File: src/rtl/fetch_stage.sv
// fetch_stage: RV32I instruction fetch with PC select, imem handshake,
// IF/ID register and a one-entry skid buffer for load-use holds.
module fetch_stage #(
    parameter logic [31:0] RESET_PC = 32'h0000_0000,
    parameter logic [31:0] NOP      = 32'h0000_0013
) (
    input  logic        clk,
    input  logic        rst_n,
    input  logic [2:0]  pc_next_address_sel,
    input  logic [31:0] jal_target,
    input  logic [31:0] jalr_target,
    input  logic [31:0] branch_target,
    input  logic        stall_decode,
    output logic        imem_req,
    output logic [31:0] imem_addr,
    input  logic        imem_ready,
    input  logic [31:0] imem_rdata,
    output logic [31:0] ins1,
    output logic [31:0] pc1,
    output logic        ins1_valid
);
    typedef enum logic [1:0] {IDLE, FETCH, DRAIN} state_t;

    state_t      state;
    logic [31:0] pc;
    logic [31:0] drain_addr;
    logic [31:0] skid_ins;
    logic [31:0] skid_pc;
    logic        skid_valid;
    logic [2:0]  sel;
    logic        redirect;
    logic        hold;
    logic        accept;
    logic        stuck;
    logic [31:0] target;

    // request/address depend only on registered state, never on imem_ready
    assign imem_req  = (state == FETCH && !skid_valid) || state == DRAIN;
    assign imem_addr = (state == DRAIN) ? drain_addr : pc;

    always_comb begin
        sel      = (pc_next_address_sel > 3'd4) ? 3'd0 : pc_next_address_sel;
        redirect = sel == 3'd1 || sel == 3'd2 || sel == 3'd3;
        hold     = sel == 3'd4;
        accept   = imem_req && imem_ready;
        stuck    = state == FETCH && imem_req && !imem_ready;
        target   = (sel == 3'd1) ? jal_target :
                   (sel == 3'd2) ? jalr_target : branch_target;
    end

    always_ff @(posedge clk or negedge rst_n) begin
        if (!rst_n) begin
            state      <= IDLE;
            pc         <= RESET_PC;
            drain_addr <= 32'h0;
            skid_ins   <= 32'h0;
            skid_pc    <= 32'h0;
            skid_valid <= 1'b0;
            ins1       <= NOP;
            pc1        <= 32'h0;
            ins1_valid <= 1'b0;
        end else begin
            state <= (state == IDLE)  ? FETCH :
                     (state == DRAIN) ? (imem_ready ? FETCH : DRAIN) :
                     (redirect && stuck) ? DRAIN : FETCH;
            if (redirect) begin
                pc         <= target & ~32'h3;
                skid_valid <= 1'b0;
                ins1       <= NOP;
                pc1        <= 32'h0;
                ins1_valid <= 1'b0;
                // remember the abandoned address so its response can be swallowed
                if (stuck) drain_addr <= pc;
            end else if (hold) begin
                if (state == FETCH && accept) begin
                    skid_ins   <= imem_rdata;
                    skid_pc    <= pc;
                    skid_valid <= 1'b1;
                    pc         <= pc + 32'd4;
                end
            end else if (stall_decode) begin
                ins1       <= NOP;
                pc1        <= 32'h0;
                ins1_valid <= 1'b0;
            end else if (state == FETCH && skid_valid) begin
                ins1       <= skid_ins;
                pc1        <= skid_pc;
                ins1_valid <= 1'b1;
                skid_valid <= 1'b0;
            end else if (state == FETCH && accept) begin
                ins1       <= imem_rdata;
                pc1        <= pc;
                ins1_valid <= 1'b1;
                pc         <= pc + 32'd4;
            end else begin
                ins1       <= NOP;
                pc1        <= 32'h0;
                ins1_valid <= 1'b0;
            end
        end
    end
endmodule

File: config.mk
export PLATFORM = asap7
export DESIGN_NAME = fetch_stage
export DESIGN_NICKNAME = d
export VERILOG_FILES = /design/src/rtl/fetch_stage.sv
export SDC_FILE = /design/constraint.sdc
export NUM_CORES = 1
export LEC_CHECK = 0
export BUFFER_PORTS_ARGS = -buffer_cell BUFx2_ASAP7_75t_R
export CAP_MARGIN = 15
export CORE_MARGIN = 1.5
export CORE_UTILIZATION = 38
export CORNER = TC
export DETAILED_ROUTE_END_ITERATION = 8
export RECOVER_POWER = 25
export SYNTH_ARGS = -nofsm -noshare
export SYNTH_HDL_FRONTEND = slang
export SYNTH_SLANG_ARGS = --single-unit
export TNS_END_PERCENT = 30
File: constraint.sdc
# times in ps, capacitances in fF
create_clock -name clk -period 340 [get_ports clk]
set_input_delay 0 -clock clk [delete_from_list [all_inputs] [get_ports clk]]
set_output_delay 0 -clock clk [all_outputs]
set_load 0.5 [all_outputs]
-- Word level (Yosys, flattened, before mapping)
Cells that the tools add are included.
Widths: inputs -> output; s select.
- register bits: 196
- input port bits: 135
- output and inout port bits: 98
- add/sub/neg operators: 1
- $lt $le $gt $ge: 1
- eq/ne operators: 10
- multiplexer cells: 33
- bitwise operators: 1
- reductions and logical operators: 18
- operators by type and width (operator ; count):
    $mux 32 ; 18
    $add 32x3->32 const B ; 1
    $mux 1 ; 10
    $mux 2 ; 4
    $logic_and 1x1->1 ; 7
    $eq 3x2->1 const B ; 2
    $reduce_and 3->1 ; 2
    $reduce_and 2->1 ; 2
    $eq 3x1->1 const B ; 1
    $eq 3x3->1 const B ; 1
    $gt 3x3->1 const B ; 1
    $logic_or 1x1->1 ; 3
    $mux 3 ; 1
    $ne 3x1->1 const B ; 1
    $ne 3x2->1 const B ; 1
    $ne 3x3->1 const B ; 1
    $reduce_bool 3->1 ; 1
    $eq 2x1->1 const B ; 1
    $eq 2x2->1 const B ; 1
    $logic_not 1->1 ; 2
    $logic_not 2->1 ; 1
    $ne 2x2->1 const B ; 1
    $not 1->1 ; 1

-- Logic depth before layout (Yosys ltp)
Gate-level depths: netlist (run 1).
- word-level depth: 10
- depth in mapped cells: 8
- mapped depth without buffers: 5

-- Worst setup path before layout (run 1)
No wires, ideal clock.
- kind: reg-to-reg
- start point: register pc[5]
- end point: register pc[24]
- arrival time: 272.6 ps
- setup slack: 38.9 ps
- cell stages (with the launch flop): 7
- path buffers: 1
- clock period less this slack: 301.1 ps
- cell sequence: DFFASRHQNx1 -> OR5x1 -> BUFx6f -> OR3x2 -> OR3x1 -> OA33x2 -> OAI22x1
- cells in the longest elaborated chain, start to end: 6
- RTL lines (what ; line ; source):
    start, declared ; 25 ; logic [31:0] pc;
    start signal, assigned ; 67 ; pc <= target & ~32'h3;
    start signal, assigned ; 79 ; pc <= pc + 32'd4;
    start signal, assigned ; 94 ; pc <= pc + 32'd4;
    $add 32x3->32 (*) ; 79, 94 ;
    $mux 32 (*) ; 75, 90 ;
    $mux 32 ; 85 ; end else if (state == FETCH && skid_valid) begin
    $mux 32 ; 81 ; end else if (stall_decode) begin
    $mux 32 (*) ; 74 ; end else if (hold) begin
    $mux 32 (*) ; 66 ; if (redirect) begin
Every way passes the cells marked *; elsewhere a longest branch is shown, timed or not. The select of a mux whose other input is x is not followed.
A chain may end at the register's enable or synchronous reset.

-- Final worst setup path (run 1)
- start point: register pc[6]
- end point: register pc[24]
The elaborated chain is that of the path after synthesis.

==> metrics.txt, run 1 <==
Starting Density 38.7%; Die Area between 500 and 600 sq um; CP arrival just over 400 ps; Max H-tree Level 4; Rel. slew slack roughly an eighth; synth warn 1; Worst-path clk slew approximately 19 ps; Routed Antenna Nets 0; CTS Buf Count 17; cell area after synthesis about 160 sq um; Critical Path Start Type flop; Routed WL per cell about 2.2 um; Hold Crit Depth 6; Worst Max-Slew Pin Slew between 200 and 300 ps; fmax between 2000 and 3000 MHz; IO Pins 233; r2r startpoint pc[6]; DRT iter0 DRCs roughly 380; status finished, final reports clean; Lkg Pwr 149 nW; final WL ~4300 um; IO buf count 224; clk sink count about 190; Hold Path End pc[3]; Max Used Layer M5; RSZ-0062 raised after global routing true; min-delay src jalr_target[3]; post-route cell area roughly 210 sq um; final worst slack between 5 and 6 ps; Layout Nets about 1900; critical path required time ~410 ps; CTS tree built; Hold Crit Class in -> reg; number of max-cap violations 0; vias in the first global route around 12000; setup slack, reg-to-reg approximately 5.5 ps; final hold slack 3.00 ps; nature of the critical path endpoint flop; Ant. Diodes 0; Hold Fails Final Rpt 0; Synth Register Bits about 190; Die Y-Extent about 23 um; wire length on M3 2020 um; wl on M2 around 1700 um; Clock Tree Buf Depth 2; Register Area ~70 sq um; synthesized instance count approximately 1100; skew final between 6 and 7 ps; Cells after DPL between 1500 and 2000; post-synth top area share roughly 46%; CTS root buffer BUFx4; vias per inst around 7.0; CP Max Fanout 9; reg-to-reg endpoint pc[24]; Synth area leader DFFASRHQNx1; Area Growth Syn to Fin 33.2%; non-filler cells in the finished layout 1917; Die X-Extent 23.3 um; Syn Area/Cell between 0.1 and 0.15 sq um; PwrDens 9090 mW/mm^2; largest net degree at the start of global routing between 60 and 70; reg2reg path depth 6; gr usage total 9.57%; Final Max Tran Viols 0; FP Rows 74; DP Area between 150 and 200 sq um; grt total ovfl 0; Setup CP Type reg -> reg; Layout fillers 2088; Synth area leaders DFFASRHQNx1 46%, OA22x2 5.6%, OAI22x1 5.6%, NAND2x1 4.9%, OA21x2 4.4%; GP Congestion about 0.57; Post-DP HPWL 2970 um; DRC viols 0; core area a little over 400 sq um; DR WL M4 ~500 um; final worst path period share a little over nine tenths; dpl ws between 20 and 30 ps; Clk Latency, worst-skew pair 88 ps; Setup Buffers After CTS 0; post-route setup TNS 0 ps; first-pass GRT wire length around 6700 um; area of the multi-input gates about 72 sq um; TritonRoute pass-1 iters 4; setup violators final 0; vias 13500; register area share after synthesis a little under half; post-synthesis cell type count 36; share of layout cells above drive strength 1 between 40% and 50%; fin crit period around 330 ps; peak supply drop about 0.0033 V
==> state kept, by name (all words and copies together), names as in the netlist <==
signal and count:
ins1 32, skid_ins 32, pc1 31, drain_addr 30
pc 30, skid_pc 30, state 2, ins1_valid 1
skid_valid 1
==> cell usage after synthesis <==
master,instances
DFFASRHQNx1,189
INVx1,135
NAND2x1,87
BUFx2,81
AO21x1,75
OA21x2,67
OA22x2,60
OAI22x1,60
AOI21x1,53
NOR2x1,42
OR3x1,37
AND2x2,34
OA211x2,31
AND3x1,28
AO22x1,18
OR4x1,16
BUFx3,14
OR2x2,11
AO32x1,10
AOI22x1,10
OAI21x1,5
AO221x1,3
AOI211x1,3
OR5x1,3
AND4x1,2
AND5x1,2
AOI221x1,2
BUFx4f,2
BUFx6f,2
INVx2,1
NOR3x1,1
OA222x2,1
OA33x2,1
OR3x2,1
TIEHIx1,1
TIELOx1,1
==> layout by cell type, fill, tap and decap left out, drive strengths merged, types with 2 or more instances in the layout <==
master / count
AND5: 2
DFFASRHQN: 189
OAI21: 5
OR5: 3
OA22: 60
OR2: 11
AND4: 2
BUF: 582
TIELO: 2
AO32: 10
AND3: 28
AOI221: 2
AOI22: 10
AOI211: 3
OA21: 67
AO21: 75
AOI21: 53
INV: 144
OA211: 31
AO22: 18
OAI22: 60
NOR2: 42
NAND2: 87
AND2: 34
OR4: 16
AO221: 3
OR3: 38
TIEHI: 189
==> worst max-delay path, cell delays in order (launching register included) <==
cell,delay [ps]
DFFASRHQNx1,63
OR5x2,77
OR3x2,55
OR3x1,37
OA33x2,42
OAI22x1,13
BUFx2,23
==> per-layer routing <==
metal | up-vias | track usage, %
M1 | 4920 | -
M3 | 924 | 18.4
M2 | 7561 | 23.4
M6 | 0 | 0
M7 | - | 0
M5 | 0 | 2.09
M4 | 107 | 3.01
==> what timing repair did <==
item	CTS	global route
hold buffers	289	0
gates resized for setup	0	4
endpoints found under the setup margin	0	24
hold endpoints to repair	294	0
==> where the power goes <==
part           total, mW  switching, mW  internal, mW
Combinational      0.589          0.266         0.322
Sequential         0.796          0.107         0.689
Clock              0.514          0.244         0.271
Total               1.90          0.617          1.28
==> worst max-delay path by stage <==
stage / start / endpoint / slack, ps / cells past startpoint
2_1_floorplan: pc[5] / pc[24] / 39 / 6
3_3_place_gp: pc[6] / pc[24] / 26 / 5
3_5_place_dp: pc[6] / pc[24] / 25 / 5
4_1_cts: state[1] / imem_addr[8] / 1 / 7
5_1_grt: state[1] / imem_addr[2] / -0.4 / 7
6_report: pc[6] / pc[24] / 6 / 6
==> stage by stage <==
stage	utilization (%)	total power, mW
final	51.5	1.90
after global routing	51.5	1.96
after CTS	51.5	1.90
after detailed placement	45.1	1.30
after global placement	45.1	1.30
after floorplan	-	1.17
==> cell families (layout without fill, tap and decap cells) <==
group	count (synthesis)	in the layout	share of synthesized area, %
AOI/OAI and AO/OA	399	399	30.6
buffers and inverters	235	726	8.68
DFF	189	189	45.7
other	2	191	0.0558
and+or+nand+nor	264	264	15.0
==> layout make-up <==
type	instances	share of cell area, %
inverter	136	2.85
tap	148	2.07
sequential	189	34.3
tie	191	4.00
multi-input combinational	663	34.2
timing repair buffer	559	20.2
clock buffer	23	2.07
clock inverter	8	0.314
Note: power is estimated with default switching activity, not from simulation.
==> inputs of run 2 (changes only) <==
REMOVE_ABC_BUFFERS = 1   (was unset)
==> metrics.txt, run 2 (synthesized netlist as in run 1, its figures left out) <==
status complete, but fails checks; failing checks max-slew violations; Max H-tree Level 4 (unchanged); Hold Crit Class in -> reg; gr usage total 9.61% (+0.042 points); Starting Density 38.7% (unchanged); number of max-cap violations 0 (unchanged); most frequent cells in the layout 553 x BUFx2, 189 x DFFASRHQNx1, 189 x TIEHIx1; Hold Path End pc[6]; clk sink count 189 (unchanged); Largest regs ins1: 32 flops, skid_ins: 32 flops, pc1: 31 flops; Ant. Diodes 0 (unchanged); wl on M2 1590 um (-4.6%); setup slack, reg-to-reg 12 ps (+6 ps); DRT iter0 DRCs 274 (-28%); most common cell after layout, fill and taps aside BUFx2; wire length on M3 2130 um (+5.9%); setup violators final 0 (unchanged); Area Growth Syn to Fin 35.8%; Routed WL per cell 2.21 um (-1.3%); CP most frequent cell BUFx3; dpl ws 32.3 ps (+7.15 ps); Layout Nets 1938 (+2.4%); PwrDens 8980 mW/mm^2 (-1.2%); critical path required time 409 ps (about the same); TritonRoute pass-1 iters 4 (unchanged); reg2reg path depth 7 (+1); Worst Max-Slew Pin Slew 384 ps (+104 ps); Setup CP Type reg -> reg; r2r startpoint state[1]; IO Pins 233 (unchanged); CTS Buf Count 17 (unchanged); IO buf count 224 (unchanged); final worst slack 11.6 ps (+6.01 ps); CTS root buffer BUFx4; DR WL M4 442 um (-12%); reg-to-reg endpoint pc[3]; vias per inst 6.87 (-2.5%); vias in the first global route 12400 (+0.93%); Die Y-Extent 23.3 um (unchanged); Lkg Pwr 155 nW (+4.0%); core area 406 sq um (unchanged); Hold Crit Depth 5 (-1); Critical Path Start Type flop; slowest cell on the critical path DFFASRHQNx1; share of layout cells above drive strength 1 46.7% (+1.6 points); skew final 8.62 ps (+2.59 ps); min-delay src jal_target[6]; CTS tree built; Clock Tree Buf Depth 2 (unchanged); Rel. slew slack -19.9% (-32 points); CP Max Fanout 15 (+6); Die X-Extent 23.3 um (unchanged); Clk Latency, worst-skew pair 92 ps (+4 ps); grt total ovfl 0 (unchanged); GP Congestion 0.554 (-2.3%); Routed Antenna Nets 0 (unchanged); post-route setup TNS 0 ps (unchanged); DRC viols 0 (unchanged); FP Rows 74 (unchanged); Crit path largest cell delay 68 ps (-9 ps); RSZ-0062 raised after global routing true; vias 13500 (-0.13%); Die Area 544 sq um (unchanged); Final Max Tran Viols 77 (+77); largest net degree at the start of global routing 77 (+18%); nature of the critical path endpoint flop; Util after Layout 52.5% (+1.0 points); fin crit period 328 ps (-6.01 ps); crit path cell chain INVx2 > BUFx3 > OR4x1 > OAI21x1 > BUFx3 > AO32x1 > BUFx2; Hold Fails Final Rpt 0 (unchanged); Worst-path clk slew 19 ps (about the same); final worst path period share 96.6% (-1.8 points); final WL 4330 um (+1.0%); first-pass GRT wire length 6700 um (-0.31%); Post-DP HPWL 2930 um (-1.0%); CP arrival 397 ps (-6 ps); peak supply drop 0.00379 V (+14%); fmax 3040 MHz (+1.8%)
[run 2: changes by cell type in the layout (fill, tap and decap cells not counted), moves of 2 or more]
cell	delta
NAND2x1	-4
INVx3	-3
BUFx10	-3
INVx6	+2
NAND2x2	+4
BUFx3	+7
BUFx2	+36
BUFx8	+2
[run 2: power by group]
part | total (mW) | switching [mW] | leakage, nW | internal (mW)
sequential | 0.794 | 0.106 | 31.5 | 0.688
clock | 0.516 | 0.259 | 7.11 | 0.258
combinational | 0.603 | 0.271 | 116 | 0.332
[run 2: worst max path at each step]
stage | start | end | slack [ps]
after floorplan | state[1] | pc[26] | -173
after global placement | pc[4] | pc[24] | 35
after detailed placement | pc[4] | pc[24] | 32
after CTS | state[1] | imem_addr[10] | 0.6
after global routing | state[1] | imem_addr[8] | -2
final | state[1] | pc[3] | 12
[run 2: what timing repair did]
action                                 CTS  global route
pin swaps                                0             2
endpoints found under the hold margin  239             4
gates cloned                             0             0
setup endpoints to repair               11            22
setup buffers                            0             4
hold buffers                           314            10
[run 2: layout make-up]
cell class / instances / area, sq um
clock inverters: 10 / 1.21
repair buffers: 605 / 45.8
inverters: 136 / 5.98
multi-input cells: 663 / 71.8
tie cells: 191 / 8.35
flip-flops and latches: 189 / 71.6
well taps: 148 / 4.32
fillers: 2114 / 193
clock buffers: 21 / 3.99
[run 2: stage by stage]
stage | std cells | hold WS, ps | total power [mW] | area [sq um]
2_1_floorplan | 1179 | -26.7 | 1.14 | 158
3_3_place_gp | 1604 | 26.2 | 1.30 | 184
3_5_place_dp | 1604 | 26.7 | 1.30 | 184
4_1_cts | 1949 | 0.0192 | 1.91 | 212
5_1_grt | 1963 | 0.155 | 1.98 | 213
6_report | 1963 | 4.30 | 1.91 | 213
[run 2: worst max-delay path, delay by kind of cell (launching register included)]
kind                   cells  cell delay [ps]
buffers and inverters      4               96
AO/OA/AOI/OAI              2               94
flip-flops                 1               68
AND/OR/NAND/NOR            1               48
[run 2: layer usage]
metal | part of all wire, % | track usage (%)
M6 | 0 | 0
M7 | 0 | 0
M2 | 37 | 22.0
M5 | 3.8 | 2.68
M3 | 49 | 19.5
M4 | 10 | 2.88
==> inputs of run 3 (changes only) <==
ABC_AREA = 1   (was unset)
CORE_ASPECT_RATIO = 0.9   (was unset)
CORE_UTILIZATION = 57   (was 38)
PLACE_DENSITY = 0.82   (was unset)
==> metrics.txt, run 3 <==
non-filler cells in the finished layout 2099 (+6.9%); IO buf count 224 (unchanged); skew final 7.60 ps (-1.02 ps); Cells after DPL 1657 (+3.3%); Synth area leader DFFASRHQNx1; failing checks max-slew violations; CP top delay family buffers and inverters; Worst Max-Slew Pin Slew 403 ps (+19.0 ps); slowest cell on the critical path DFFASRHQNx1; DRC viols 0 (unchanged); largest net degree at the start of global routing 80 (+3.9%); Critical Path Start Type flop; Buffers & Inverters on Critical Path 4 (unchanged); peak supply drop 0.00417 V (+10%); setup violators final 0 (unchanged); Clock Tree Buf Depth 2 (unchanged); vias in the first global route 13400 (+8.0%); Area Growth Syn to Fin 37.2%; CTS Buf Count 17 (unchanged); DR WL M4 642 um (+45%); synth warn 1 (unchanged); number of max-cap violations 0 (unchanged); Worst-path clk slew 21 ps (+2 ps); core area 284 sq um (-30%); CP arrival 334 ps (-63 ps); crit path cell chain INVx1 > NOR2x1 > INVx2 > BUFx5 > NOR2x1 > AO21x1 > BUFx2; post-route setup TNS 0 ps (unchanged); Hold Fails Final Rpt 0 (unchanged); final worst path period share 98.1% (+1.5 points); Rel. slew slack -25.9% (-5.9 points); Synth Register Bits 189 (unchanged); register area share after synthesis 43.8% (-1.9 points); Die Area 398 sq um (-27%); Post-synth ARST share 100% (unchanged); final hold slack 2.40 ps (-1.90 ps); post-route cell area 225 sq um (+5.4%); Post-DP HPWL 2710 um (-7.5%); Die Y-Extent 19.1 um (-18%); Util after Layout 79.1% (+27 points); post-synthesis cell type count 32 (-11%); GP Congestion 0.555 (+0.20%); critical path required time 340 ps (-69 ps); Hold Crit Class in -> reg; TritonRoute pass-1 iters 4 (unchanged); DP Area 188 sq um (+2.3%); cell area after synthesis 164 sq um (+4.3%); Starting Density 57.7% (+19 points); Synth Flop Type DFFASRHQNx1; Setup CP Type reg -> out; Synth area leaders DFFASRHQNx1 44%, NOR2x1 9.5%, AO21x1 9.2%, OAI22x1 5.3%, AOI21x1 4.7%; DRT iter0 DRCs 334 (+22%); wl on M2 1410 um (-11%); Crit path largest cell delay 67 ps (about the same); share of layout cells above drive strength 1 38.3% (-8.4 points); Final Max Tran Viols 80 (+3.9%); IO Pins 233 (unchanged); post-synth top area share 43.8% (-1.9 points); Lkg Pwr 159 nW (+2.5%); clk sink count 189 (unchanged); Largest regs ins1: 32 flops, skid_ins: 32 flops, pc1: 31 flops; nature of the critical path endpoint output pin; Routed Antenna Nets 0 (unchanged); first-pass GRT wire length 7010 um (+4.6%); Syn Area/Cell 0.137 sq um (-4.7%); Die X-Extent 20.9 um (-11%); synthesized instance count 1192 (+9.5%); grt total ovfl 0 (unchanged); vias 14500 (+7.6%); CTS root buffer BUFx4; final WL 4560 um (+5.3%); Max H-tree Level 4 (unchanged); CP most frequent cell NOR2x1; wire length on M3 2340 um (+9.7%); most frequent cells in the layout 636 x BUFx2, 189 x DFFASRHQNx1, 189 x TIEHIx1; Ant. Diodes 0 (unchanged); FP Rows 59 (-20%); Layout Nets 2103 (+8.5%); Clk Latency, worst-skew pair 89 ps (-3 ps); status complete, but fails checks; fin crit period 334 ps (+5.26 ps); PwrDens 10100 mW/mm^2 (+13%); vias per inst 6.92 (+0.60%); CP Max Fanout 31 (+16); most common cell after layout, fill and taps aside BUFx2; most numerous cell in the Yosys netlist DFFASRHQNx1; gr usage total 13.5% (+3.9 points); CTS tree built; Routed WL per cell 2.17 um (-1.5%); fmax 3000 MHz (-1.6%); Layout fillers 1187 (-44%); Synth top cells by count 189 x DFFASRHQNx1, 177 x NOR2x1, 172 x AO21x1
[run 3: final cells by class]
type	instances	area (sq um)	share of cell area [%]
clock inverter	13	2.99	1.33
inverter	166	7.35	3.27
multi-input combinational	742	76.9	34.3
clock buffer	19	3.65	1.62
sequential	189	71.6	31.9
timing repair buffer	661	50.2	22.3
tap	118	3.44	1.53
tie	191	8.35	3.72
[run 3: final timing paths]
| path | endpoint | slack (ps) | cells past startpoint | startpoint |
|---|---|---|---|---|
| max in group asynchronous | ins1[0] | 107 | 6 | rst_n |
| setup reg to reg | skid_ins[4] | 8 | 8 | state[1] |
| min in group asynchronous | skid_pc[27] | 21 | 6 | rst_n |
| hold reg to reg | ins1[1] | 59 | 1 | ins1[1] |
| hold / removal | pc[5] | 2 | 7 | jalr_target[5] |
| setup / recovery | imem_addr[18] | 6 | 7 | state[0] |
[run 3: layer usage]
layer	share of wire, %	up-vias	GRT usage (%)
M1	-	5277	-
M4	14	178	4.63
M2	31	7730	29.0
M3	51	1328	28.8
M6	0.11	0	0.154
M5	3.5	2	3.15
M7	0	-	0
[run 3: repair_timing]
item                                    CTS  global route
gates cloned                              0             0
hold endpoints to repair                233            44
pin swaps                                 0             1
setup buffers                             0             2
hold buffers                            343            65
endpoints found under the setup margin    2            49
[run 3: cells by family (layout without fill, tap and decap cells)]
group           after synthesis  in the layout  share of synthesized area, %
buf+inv                     259            859                          9.18
xor+xnor                      3              3                         0.294
other cells                   2            191                        0.0534
flops                       189            189                          43.8
simple gates                309            309                          17.3
compound gates              430            430                          29.4
[run 3: metrics by stage]
stage          setup slack, ps  power (mW)
3_3_place_gp              34.9        1.59
3_5_place_dp              33.9        1.60
4_1_cts                   3.22        2.24
5_1_grt                 -0.470        2.34
6_report                  6.29        2.27
2_1_floorplan             -277        1.43
[run 3: worst min-delay path, cell delays in order]
cell and delay, ps:
BUFx2 15, AO21x1 20, OAI21x1 11, BUFx2 15, BUFx2 16, AOI22x1 8
BUFx2 18
[run 3: report_power, final]
group | total, mW | internal [mW] | switching (mW) | leakage (nW)
logic | 0.824 | 0.416 | 0.407 | 120
clock network | 0.541 | 0.251 | 0.290 | 7.59
registers | 0.909 | 0.741 | 0.168 | 31.3
total | 2.27 | 1.41 | 0.865 | 159
